===== config.mk =====
export PLATFORM = asap7
export DESIGN_NAME = cache_region_ctr
export DESIGN_NICKNAME = d
export VERILOG_FILES = /design/src/rtl/cache_pkg.sv /design/src/rtl/cache_region_match.sv /design/src/rtl/cache_region_ctr.sv
export SDC_FILE = /design/constraint.sdc
export NUM_CORES = 1
export LEC_CHECK = 0
export BUFFER_PORTS_ARGS = -buffer_cell BUFx2_ASAP7_75t_R
export CORE_MARGIN = 2.5
export CORE_UTILIZATION = 35
export CORNER = TC
export DETAILED_ROUTE_END_ITERATION = 16
export GPL_ROUTABILITY_DRIVEN = 0
export SYNTH_ARGS = -nofsm -noshare
export SYNTH_HDL_FRONTEND = slang
export SYNTH_HIERARCHICAL = 1
export SYNTH_MINIMUM_KEEP_SIZE = 0
export SYNTH_SLANG_ARGS = --single-unit

===== constraint.sdc =====
# times in ps, capacitances in fF
create_clock -name clk -period 300 [get_ports clk]
set_input_delay 15 -clock clk [delete_from_list [all_inputs] [get_ports clk]]
set_output_delay 15 -clock clk [all_outputs]
set_load 2 [all_outputs]

===== src/rtl/cache_pkg.sv =====
// Shared types and register-map constants for the cache control/status slave
// and its window-compare helper.
package cache_pkg;

  typedef enum logic [2:0] {
    NOP   = 3'd0,
    INIT  = 3'd1,
    CLEAR = 3'd2,
    WB    = 3'd3
  } cache_cmd_e;

  typedef enum logic [1:0] {
    S_INIT,
    S_IDLE,
    S_ISSUE
  } fsm_state_e;

  localparam int CTRL_EN     = 0;
  localparam int CTRL_WB     = 1;
  localparam int CTRL_CLR    = 2;
  localparam int CTRL_IRQ_EN = 3;
  localparam int CTRL_BUSY   = 8;
  localparam int CTRL_DONE   = 9;

  localparam int REG_CTRL    = 0;
  localparam int REG_STATUS  = 1;
  localparam int REG_REGION0 = 2;

endpackage


===== src/rtl/cache_region_match.sv =====
// Single uncached-window compare: hits when enabled and base <= addr <= limit.
// A window whose base exceeds its limit can never hit.
module cache_region_match #(
  parameter int FW = 22
) (
  input  logic [FW-1:0] base,
  input  logic [FW-1:0] limit,
  input  logic          enable,
  input  logic [FW-1:0] addr,
  output logic          hit
);

  assign hit = enable && (addr >= base) && (addr <= limit);

endmodule


===== src/rtl/cache_region_ctr.sv =====
// Cache control/status slave: programmable uncached windows, cache enable,
// and a queued write-back/clear command sequencer with done interrupt.
module cache_region_ctr
  import cache_pkg::*;
#(
  parameter int REGION_NUM = 4,
  parameter int GRAN_BITS  = 10
) (
  input  logic        clk,
  input  logic        rest,
  input  logic [31:0] s0_address,
  input  logic [3:0]  s0_byteEnable,
  input  logic        s0_read,
  output logic [31:0] s0_readData,
  input  logic        s0_write,
  input  logic [31:0] s0_writeData,
  output logic        s0_waitRequest,
  output logic        s0_readDataValid,
  input  logic [31:0] address,
  output logic        isIOAddrBlock,
  output logic        isEnableCache,
  output logic [2:0]  cmd,
  input  logic        cmd_ready,
  output logic        busy,
  output logic        irq
);

  localparam int ADDR_W = $clog2(2*REGION_NUM+2);
  localparam int FW     = 32 - GRAN_BITS;
  localparam logic [FW-1:0] RESET_FIELD = FW'(32'h8000_0000 >> GRAN_BITS);

  logic [ADDR_W-1:0]     idx;
  logic [31:0]           lane_mask;
  logic [31:0]           rd_word;
  logic                  en_q, irq_en_q, done_q, irq_q;
  logic                  pend_wb_q, pend_clr_q, pend_wb_n, pend_clr_n;
  logic                  done_n, irq_en_n, complete;
  logic                  ctrl_wr, req_wb, req_clr, done_w1c;
  fsm_state_e            state_q, state_n;
  cache_cmd_e            cmd_q, cmd_n;
  logic [FW-1:0]         base_q  [REGION_NUM];
  logic [FW-1:0]         limit_q [REGION_NUM];
  logic [REGION_NUM-1:0] ren_q, hit;
  logic [31:0]           read_data_q;
  logic                  read_valid_q;
  logic                  unused_bits;

  assign idx       = s0_address[ADDR_W+1:2];
  assign lane_mask = {{8{s0_byteEnable[3]}}, {8{s0_byteEnable[2]}},
                      {8{s0_byteEnable[1]}}, {8{s0_byteEnable[0]}}};

  assign ctrl_wr  = s0_write && (idx == ADDR_W'(REG_CTRL));
  assign req_wb   = ctrl_wr && s0_byteEnable[0] && s0_writeData[CTRL_WB];
  // Dropping EN from 1 to 0 must also flush the cache, so it queues a clear.
  assign req_clr  = ctrl_wr && s0_byteEnable[0] &&
                    (s0_writeData[CTRL_CLR] || (en_q && !s0_writeData[CTRL_EN]));
  assign done_w1c = ctrl_wr && s0_byteEnable[1] && s0_writeData[CTRL_DONE];
  assign irq_en_n = (ctrl_wr && s0_byteEnable[0]) ? s0_writeData[CTRL_IRQ_EN] : irq_en_q;
  assign done_n   = (done_q && !done_w1c) || complete;

  assign busy = (state_q != S_IDLE) || pend_wb_q || pend_clr_q;

  always_comb begin
    state_n    = state_q;
    cmd_n      = cmd_q;
    pend_wb_n  = pend_wb_q;
    pend_clr_n = pend_clr_q;
    complete   = 1'b0;
    case (state_q)
      S_INIT: begin
        if (cmd_ready) begin
          state_n = S_IDLE;
          cmd_n   = NOP;
        end
      end
      S_IDLE, S_ISSUE: begin
        complete = (state_q == S_ISSUE) && cmd_ready;
        // A completion re-enters selection on the same edge; write-back wins.
        if (state_q == S_IDLE || cmd_ready) begin
          if (pend_wb_q) begin
            state_n   = S_ISSUE;
            cmd_n     = WB;
            pend_wb_n = 1'b0;
          end else if (pend_clr_q) begin
            state_n    = S_ISSUE;
            cmd_n      = CLEAR;
            pend_clr_n = 1'b0;
          end else begin
            state_n = S_IDLE;
            cmd_n   = NOP;
          end
        end
      end
      default: begin
        state_n = S_INIT;
        cmd_n   = INIT;
      end
    endcase
    pend_wb_n  = pend_wb_n  || req_wb;
    pend_clr_n = pend_clr_n || req_clr;
  end

  always_ff @(posedge clk) begin
    if (!rest) begin
      state_q    <= S_INIT;
      cmd_q      <= INIT;
      pend_wb_q  <= 1'b0;
      pend_clr_q <= 1'b0;
      done_q     <= 1'b0;
      irq_q      <= 1'b0;
      irq_en_q   <= 1'b0;
      en_q       <= 1'b1;
    end else begin
      state_q    <= state_n;
      cmd_q      <= cmd_n;
      pend_wb_q  <= pend_wb_n;
      pend_clr_q <= pend_clr_n;
      done_q     <= done_n;
      irq_q      <= done_n && irq_en_n;
      irq_en_q   <= irq_en_n;
      if (ctrl_wr && s0_byteEnable[0]) en_q <= s0_writeData[CTRL_EN];
    end
  end

  always_ff @(posedge clk) begin
    if (!rest) begin
      for (int i = 0; i < REGION_NUM; i++) begin
        base_q[i]  <= RESET_FIELD;
        limit_q[i] <= RESET_FIELD;
        ren_q[i]   <= 1'b0;
      end
    end else if (s0_write) begin
      for (int i = 0; i < REGION_NUM; i++) begin
        if (idx == ADDR_W'(REG_REGION0 + 2*i)) begin
          base_q[i] <= (base_q[i] & ~lane_mask[31:GRAN_BITS]) |
                       (s0_writeData[31:GRAN_BITS] & lane_mask[31:GRAN_BITS]);
          if (s0_byteEnable[0]) ren_q[i] <= s0_writeData[0];
        end
        if (idx == ADDR_W'(REG_REGION0 + 2*i + 1)) begin
          limit_q[i] <= (limit_q[i] & ~lane_mask[31:GRAN_BITS]) |
                        (s0_writeData[31:GRAN_BITS] & lane_mask[31:GRAN_BITS]);
        end
      end
    end
  end

  always_comb begin
    rd_word = '0;
    if (idx == ADDR_W'(REG_CTRL)) begin
      rd_word[CTRL_EN]     = en_q;
      rd_word[CTRL_IRQ_EN] = irq_en_q;
      rd_word[CTRL_BUSY]   = busy;
      rd_word[CTRL_DONE]   = done_q;
    end else if (idx == ADDR_W'(REG_STATUS)) begin
      rd_word[4:0] = {pend_clr_q, pend_wb_q, cmd_q};
    end
    for (int i = 0; i < REGION_NUM; i++) begin
      if (idx == ADDR_W'(REG_REGION0 + 2*i))
        rd_word = {base_q[i], {(GRAN_BITS-1){1'b0}}, ren_q[i]};
      if (idx == ADDR_W'(REG_REGION0 + 2*i + 1))
        rd_word = {limit_q[i], {GRAN_BITS{1'b0}}};
    end
  end

  always_ff @(posedge clk) begin
    if (!rest) begin
      read_data_q  <= '0;
      read_valid_q <= 1'b0;
    end else begin
      read_valid_q <= s0_read;
      if (s0_read) read_data_q <= rd_word;
    end
  end

  for (genvar g = 0; g < REGION_NUM; g++) begin : g_match
    cache_region_match #(.FW(FW)) u_match (
      .base   (base_q[g]),
      .limit  (limit_q[g]),
      .enable (ren_q[g]),
      .addr   (address[31:GRAN_BITS]),
      .hit    (hit[g])
    );
  end

  assign isIOAddrBlock    = address[31] || (|hit);
  assign isEnableCache    = en_q;
  assign cmd              = cmd_q;
  assign irq              = irq_q;
  assign s0_readData      = read_data_q;
  assign s0_readDataValid = read_valid_q;
  assign s0_waitRequest   = 1'b0;

  assign unused_bits = ^{s0_address, address[GRAN_BITS-1:0], s0_writeData, lane_mask};

endmodule


==> results of run 1 <==
power by group through the flow:
stage | clock (mW) | combinational (mW) | sequential [mW]
global route | 0.769 | 0.383 | 0.877
detailed placement | 0 | 0.350 | 0.907
global placement | 0 | 0.348 | 0.907
finish | 0.741 | 0.370 | 0.879
CTS | 0.744 | 0.366 | 0.880
floorplan | 0 | 0.227 | 0.907
critical path, delay by kind of cell (launching register included):
kind	cells	cell delay, ps
xor gates and xnor gates	1	32
AOI/OAI and AO/OA	3	60
DFF	1	55
buffers and inverters	2	42
and+or+nand+nor	4	176
synth_stat cells (all sizes together):
cell type / n
OR4: 45
AO21: 73
AOI211: 4
OAI22: 12
OA222: 1
MAJ: 53
AOI221: 3
XNOR2: 75
AND4: 16
AO222: 3
NAND2: 51
BUF: 97
AO22: 7
OR3: 63
TIELO: 1
AND5: 6
AOI21: 22
OAI21: 36
AND2: 37
AOI22: 19
OR5: 8
OA21: 67
INV: 400
DFFHQN: 218
AO32: 216
AO221: 10
OA211: 36
AO31: 2
XOR2: 49
OR2: 4
OA31: 3
AND3: 45
OA22: 11
NOR2: 71
cells by family after synthesis:
logic type / count (synthesis) / synth area share (%)
xor gates and xnor gates: 124 / 9.54
DFF: 218 / 30.3
and+or+nand+nor: 346 / 15.5
adders and majority gates: 53 / 3.32
buffers and inverters: 497 / 12.2
AOI/OAI and AO/OA: 525 / 29.1
other: 1 / 0.0209
repair_timing:
action,4_1_cts,5_1_grt
resized for setup,2,2
hold endpoints to repair,195,0
setup buffers,1,0
endpoints found under the setup margin,1,1
pin swaps,7,2
hold buffers,73,0
cell type report:
type	instances	area (µm²)	area share [%]
flip-flops and latches	218	63.6	24.8
multi-input cells	1048	120	46.9
inverters	400	17.6	6.86
clock inverters	4	0.292	0.114
clock buffers	21	5.76	2.24
well taps	178	5.19	2.02
repair buffers	516	43.8	17.1
tie cells	6	0.262	0.102
per-stage QoR:
step | TNS [ps] | setup slack, ps | util, % | power [mW] | hold WS (ps)
global placement | -139 | -83.2 | 41.8 | 1.26 | 53.7
floorplan | -37.8 | -37.8 | - | 1.13 | 25.4
finish | -165 | -165 | 43.8 | 1.99 | 3.34
global route | -180 | -180 | 43.8 | 2.03 | 0.546
detailed placement | -119 | -84.8 | 41.8 | 1.26 | 53.2
CTS | -172 | -172 | 43.8 | 1.99 | 0.0513
how the worst max path moves through the flow:
stage,endpoint,startpoint
floorplan,isIOAddrBlock,limit_q[1][10]
global placement,isIOAddrBlock,limit_q[1][18]
detailed placement,isIOAddrBlock,limit_q[1][18]
CTS,isIOAddrBlock,limit_q[2][21]
global route,isIOAddrBlock,limit_q[0][21]
finish,isIOAddrBlock,limit_q[0][21]
metal layers:
layer / routed length [µm] / share of wire [%]
M5: 173 / 2.6
M4: 851 / 13
M7: 0 / 0
M2: 2560 / 38
M3: 3120 / 46
M6: 2 / 0.030
registers in the layout (all words and copies together), names as in the netlist:
signal and count:
cmd 1, isEnableCache 1, s0_readData 28, state_q 2
pend_clr_q 1, irq 1, s0_readDataValid 1, done_q 1
limit_q 88, irq_en_q 1, base_q 88, pend_wb_q 1
ren_q 4
==> impl_results.md, run 1 <==
- Status: finished, violations left
- Failing checks: negative setup slack
- Die X: 29.5 µm
- CP Capture Type: output port
- CP arrival: 450 ps
- Max Slew Vio Count: 0
- Via count: 19100
- Slowest CP cell: DFFHQNx1
- Layout fillers: 2972
- Htree depth: 1
- Core box area: 587 µm²
- Reg2Reg Depth: 6
- Most frequent cells in the layout: 394 x INVx1, 330 x BUFx3, 218 x DFFHQNx1
- CTS max path bufs: 3
- TritonCTS Buffers: 15
- Min-delay worst type: in -> reg
- Synth area leaders: DFFHQNx1 30%, AO32x1 12%, INVx1 8.3%
- Setup ws final: -165 ps
- Vias in the first global route: approximately 16000
- Global-route wire length before repair: 9.71 mm
- GRT Max-Usage Layer: M2
- Setup Skew: 6.10 ps
- Die ar.: 868 µm²
- Finished Layout Cells: ~2400
- Clk root buf: BUFx8
- Required time worst endpoint: 285 ps
- Setup-failing EPs final: 1
- Leak: 257 nW
- M2 global-route usage: between 20% and 30%
- Max_slew headroom: 54.4%
- WL/cell: 2.81 µm
- Final wirelength: between 6 and 7 mm
- Mapped Avg Cell Area: around 0.12 µm²
- R2r setup slk: 67 ps
- Gr ovfl total: 0
- Worst-Margin Slew: 146 ps
- Ant diodes: 0
- Number of remaining DRC errors: 0
- Clock Latency Late Sink: 84 ps
- Placed cells: 2292
- Drt first pass iters: 4
- Internal power: 1.45 mW
- Max Cap Viol: 0
- Worst VDD drop: 4700 µV
- Worst Setup Path Type: reg -> out
- Cell count after synthesis: between 1500 and 2000
- Design Area, Final: between 200 and 300 µm²
- CP most frequent cell: OR4x1
- Initial DRC Count: 532
- WHS Endpoint: base_q[3][14]
- Synth warn: 36
- RR Startpoint: limit_q[0][3]
- HPWL after DPL: 5.16 mm
- Detail Route Antenna Nets: 0
- Fin crit share: 155%
- Sequential Power Share: 44.2%
- Synth Register Bits: 218
- Commonest non-fill, non-tap cell in the layout: INVx1
- Hold Path Origin: s0_writeData[24]
- Slowest stage delay, CP: 55 ps
- Area leader, netlist: DFFHQNx1
- Initial Util: between 30% and 40%
- Logic gate share of total power: 18.6%
- Cell Pwr Density: 7750 nW/µm²
- Switching share of power: 26.9%
- FP Rows: 89
- Crit path cell chain: INVx1 > XNOR2x2 > OAI21x1 > OR3x1 > OR4x1 > OR4x1 > AO32x1 > OA21x2 > OR5x1 > BUFx3
- Area Overhead vs Synth: 22.6%
- CTS tree: done
- Layout cell share with drive strength beyond 1: about two fifths
- M4 Resource Use GR: 2.46%
- Switching power: 0.535 mW
- Critical Path Start Type: register
- PortBufs: 96
- Share of the synthesized area in the top cell type: between 30% and 40%
- Fin. Hold Viols: 0
- Largest net degree at the start of global routing: 52
- Fmax: 2.15 GHz
- Tmin final: around 470 ps
- Unrepaired setup endpoints after global routing: true
- Sequential area share after synthesis: 30.3%
- # IOs: 146
- Global-route track usage on M3: 17.8%
- Gr usage total: 8.92%
- CTS Sinks: 218
- Reg clk slew, reported paths: 16 ps
- Mapped cell area: ~210 µm²
- Dpl cell area: 245 µm²
- CP max FO: 3
- Layout Nets: about 2300
- WHS Path Cells: 4
- Die height: 29.5 µm
- Critical R2R Capture: s0_readData[13]
- Clk pwr share: between 30 and 40%
- Distinct cells, synth: 47
- Via density: 7.98
Note: power is estimated with default switching activity, not from simulation.
==> run 2, diff against run 1 <==
--- a/config.mk
+++ b/config.mk
@@ -5,10 +5,12 @@
 export SDC_FILE = /design/constraint.sdc
 export NUM_CORES = 1
 export LEC_CHECK = 0
+export ABC_AREA = 1
 export BUFFER_PORTS_ARGS = -buffer_cell BUFx2_ASAP7_75t_R
 export CORE_MARGIN = 2.5
 export CORE_UTILIZATION = 35
 export CORNER = TC
+export CTS_CLUSTER_DIAMETER = 15
 export DETAILED_ROUTE_END_ITERATION = 16
 export GPL_ROUTABILITY_DRIVEN = 0
 export SYNTH_ARGS = -nofsm -noshare
==> run 2 against run 1 <==
Net effect: the run still ends with negative setup slack unresolved; clock power grew 12%; worst setup slack better by 50 ps; core utilization shrank 1.5 points; global-route usage is 0.90 points lower; synthesized area up 33%; sequential power is essentially flat; clock-buffer cell count rose by 4; non-clock buffer count is 36 higher; first-iteration DRC count shrank 38%; die area increased by 27%; sequential share of layout area down 5.6 points; critical path type unchanged; largest cell class unchanged.
==> impl_results.md, run 2 <==
- CTS tree: done (unchanged)
- Worst VDD drop: 4320 µV (was 4700 µV)
- Worst-Margin Slew: 155 ps (was 146 ps)
- Max Cap Viol: 0 (unchanged)
- CTS Sinks: 218 (unchanged)
- Sequential Power Share: 39.5% (was 44.2%)
- Most frequent cell after synthesis: INVx1 (unchanged)
- Mapped Avg Cell Area: 0.116 µm² (was 0.119 µm²)
- Clk pwr share: 37.2% (about the same)
- Largest family of logic cells by synthesized area: simple AND/OR/NAND/NOR gates (was compound AO/OA/AOI/OAI gates)
- Largest net degree at the start of global routing: 65 (was 52)
- Initial Util: 35.6% (was 35.7%)
- Finished Layout Cells: 3138 (was 2391)
- Gr usage total: 8.02% (was 8.92%)
- Design Area, Final: 332 µm² (was 257 µm²)
- Core box area: 784 µm² (was 587 µm²)
- Prevailing post-synth register cell: DFFHQNx1 (unchanged)
- Min Hold Slack: 3.84 ps (was 3.34 ps)
- Setup-failing EPs final: 1 (unchanged)
- Slowest CP cell: DFFHQNx1 (unchanged)
- Mapped cell area: 279 µm² (was 209 µm²)
- Cell count after synthesis: 2411 (was 1764)
- Layout cell share with drive strength beyond 1: 31.9% (was 40.6%)
- Commonest cells in the netlist: 419 x INVx1, 319 x NOR2x1, 258 x NAND2x1, 218 x DFFHQNx1, 217 x AO21x1 (was 398 x INVx1, 218 x DFFHQNx1, 216 x AO32x1, 84 x BUFx2)
- Crit path cell chain: INVx2 > BUFx6f > XNOR2x2 > NAND2x1 > OAI21x1 > AOI21x1 > OAI21x1 > OAI21x1 > NOR2x2 > OR5x1 > BUFx3 (was INVx1 > XNOR2x2 > OAI21x1 > OR3x1 > OR4x1 > OR4x1 > AO32x1 > OA21x2 > OR5x1 > BUFx3)
- Switching share of power: 29.7% (was 26.9%)
- Leak: 305 nW (was 257 nW)
- Sequential area share after synthesis: 22.8% (was 30.3%)
- Logic gate share of total power: 23.3% (was 18.6%)
- WL/cell: 2.41 µm (was 2.81 µm)
- Layout Nets: 2975 (was 2310)
- TritonCTS Buffers: 16 (was 15)
- Htree depth: 1 (unchanged)
- Max_slew headroom: 51.5% (was 54.4%)
- Final Util: 42.3% (was 43.8%)
- Final wirelength: 7.56 mm (was 6.71 mm)
- Share of the synthesized area in the top cell type: 22.8% (was 30.3%)
- Internal power: 1.56 mW (was 1.45 mW)
- Fmax: 2.41 GHz (was 2.15 GHz)
- Compound-gate portion of the synthesized area: 24.8% (was 29.1%)
- Cell Pwr Density: 6710 nW/µm² (was 7750 nW/µm²)
- Unrepaired setup endpoints after global routing: true (unchanged)
- Ant diodes: 0 (unchanged)
- Switching power: 0.662 mW (was 0.535 mW)
- Min-delay worst type: in -> reg (unchanged)
- Tmin final: 415 ps (was 465 ps)
- HPWL after DPL: 5.70 mm (was 5.16 mm)
- Area share of fa/ha/maj cells after synthesis: 0.235% (was 3.32%)
- Via count: 21300 (was 19100)
- Gr ovfl total: 0 (unchanged)
- Ys async rst share: 0% (unchanged)
- Fin crit share: 138% (was 155%)
- Initial DRC Count: 329 (was 532)
- Most frequent cells in the layout: 414 x INVx1, 373 x BUFx3, 319 x NOR2x1 (was 394 x INVx1, 330 x BUFx3, 218 x DFFHQNx1)
- Max Slew Vio Count: 0 (unchanged)
- Simple-Gate Fraction of Synth Area: 30.3% (was 15.5%)
- Layout fillers: 3821 (was 2972)
- CP max FO: 3 (unchanged)
- Area leader, netlist: DFFHQNx1 (unchanged)
- CP Capture Type: output port (unchanged)
- Setup ws final: -115 ps (was -165 ps)
- CTS max path bufs: 3 (unchanged)
- Area of the multi-input gates: 186 µm² (was 120 µm²)
- Die height: 33.2 µm (was 29.5 µm)
- Drt first pass iters: 6 (was 4)
- Synth area leaders: DFFHQNx1 23%, NOR2x1 10%, NAND2x1 8.1% (was DFFHQNx1 30%, AO32x1 12%, INVx1 8.3%)
- Area Overhead vs Synth: 18.8% (was 22.6%)
- CP most frequent cell: OAI21x1 (was OR4x1)
- Die X: 33.2 µm (was 29.5 µm)
- Reg clk slew, reported paths: 18 ps (was 16 ps)
- Placed cells: 3059 (was 2292)
- Dpl cell area: 321 µm² (was 245 µm²)
- Via density: 6.78 (was 7.98)
- Synth Register Bits: 218 (unchanged)
- Slowest stage delay, CP: 60 ps (was 55 ps)
- PortBufs: 96 (unchanged)
- Die ar.: 1110 µm² (was 868 µm²)
- Setup Skew: 7.43 ps (was 6.10 ps)
- # IOs: 146 (unchanged)
- Global-route wire length before repair: 11.2 mm (was 9.71 mm)
- Required time worst endpoint: 285 ps (about the same)
- Number of remaining DRC errors: 0 (unchanged)
- Failing checks: negative setup slack (unchanged)
- Detail Route Antenna Nets: 0 (unchanged)
- Setup TNS: -115 ps (was -165 ps)
- CP arrival: 400 ps (was 450 ps)
- Worst Setup Path Type: reg -> out (unchanged)
- Status: finished, violations left (unchanged)
- Fin. Hold Viols: 0 (unchanged)
- Clock Latency Late Sink: 87 ps (was 84 ps)
- Clk root buf: BUFx8 (unchanged)
- XOR/XNOR share of the synthesized area: 11.4% (was 9.54%)
- FP Rows: 103 (was 89)
- CP delay by family, top: simple AND/OR/NAND/NOR gates (unchanged)
- Distinct cells, synth: 39 (was 47)
- Critical Path Start Type: register (unchanged)
- Vias in the first global route: 19800 (was 16400)
- WP buf/inv: 3 (was 2)
- Synth warn: 36 (unchanged)
- Commonest non-fill, non-tap cell in the layout: INVx1 (unchanged)
- FF+latch area: 63.6 µm² (unchanged)
==> run 2: cell count changes after synthesis, moves of 48 or more <==
| cell | previous run | this run |
|---|---|---|
| MAJx2 | 53 | 5 |
| NOR3x1 | 0 | 136 |
| OAI21x1 | 36 | 93 |
| AOI21x1 | 22 | 125 |
| NAND2x1 | 43 | 258 |
| AO21x1 | 73 | 217 |
| AO22x1 | 7 | 116 |
| OR3x1 | 63 | 0 |
| NOR2x1 | 70 | 319 |
| OA21x2 | 67 | 14 |
| XOR2x2 | 45 | 94 |
| AO32x1 | 216 | 4 |
==> run 2: worst register-to-register path, stage by stage, from the launching register on <==
cell and delay [ps]:
DFFHQNx1 66, INVx1 32, AND3x1 39, AOI21x1 12, BUFx2 23, AOI211x1 14
BUFx2 20
==> run 2: layout make-up <==
class                           count  area share (%)
Multi-Input combinational cell   1649            56.2
Sequential cell                   218            19.2
Timing Repair Buffer              552            14.5
Inverter                          427            5.69
Tap cell                          258            2.27
Clock buffer                       25            2.01
Clock inverter                      3          0.0791
Tie cell                            6          0.0791
==> run 2: what timing repair did <==
action                     CTS  global route
hold endpoints to repair   120             1
hold buffers                49             1
pin swaps                    6             1
setup endpoints to repair    1             1
setup buffers                1             0
gates cloned                 0             0
gates resized for setup      6             0
==> run 2: cells by family after synthesis <==
group	count (synthesis)
buffers and inverters	543
AO/OA/AOI/OAI	623
XOR/XNOR	195
other	1
adder cells (fa/ha/maj)	5
flip-flops	218
AND/OR/NAND/NOR	826
==> run 2: power by group through the flow <==
stage	sequential, mW	combinational, mW	clock, mW
detailed placement	0.909	0.509	0
global placement	0.909	0.503	0
CTS	0.882	0.520	0.831
floorplan	0.910	0.378	0
global route	0.879	0.541	0.855
finish	0.880	0.519	0.828
==> run 2: stage by stage <==
step,power [mW],setup slack [ps]
after CTS,2.23,-122
after detailed placement,1.42,-31.7
final,2.23,-115
after global routing,2.27,-135
after floorplan,1.29,3.17
after global placement,1.41,-30.1
==> run 2: final timing paths <==
| path | to | from | cells after the start | slack, ps |
|---|---|---|---|---|
| worst min-delay path | ren_q[1] | s0_writeData[0] | 5 | 4 |
| worst max-delay path | isIOAddrBlock | base_q[3][21] | 11 | -115 |
| worst max register to register | irq | state_q[1] | 6 | 84 |
| worst min register to register | s0_readData[9] | s0_readData[9] | 2 | 65 |
==> run 2: routing by layer <==
layer | wire length, µm | vias to the layer above | track usage (%)
M7 | 0 | - | 0
M6 | 0 | 0 | 0
M5 | 135 | 0 | 1.11
M4 | 621 | 97 | 1.39
M3 | 3860 | 921 | 17.6
M2 | 2940 | 11800 | 18.2
M1 | - | 8503 | -
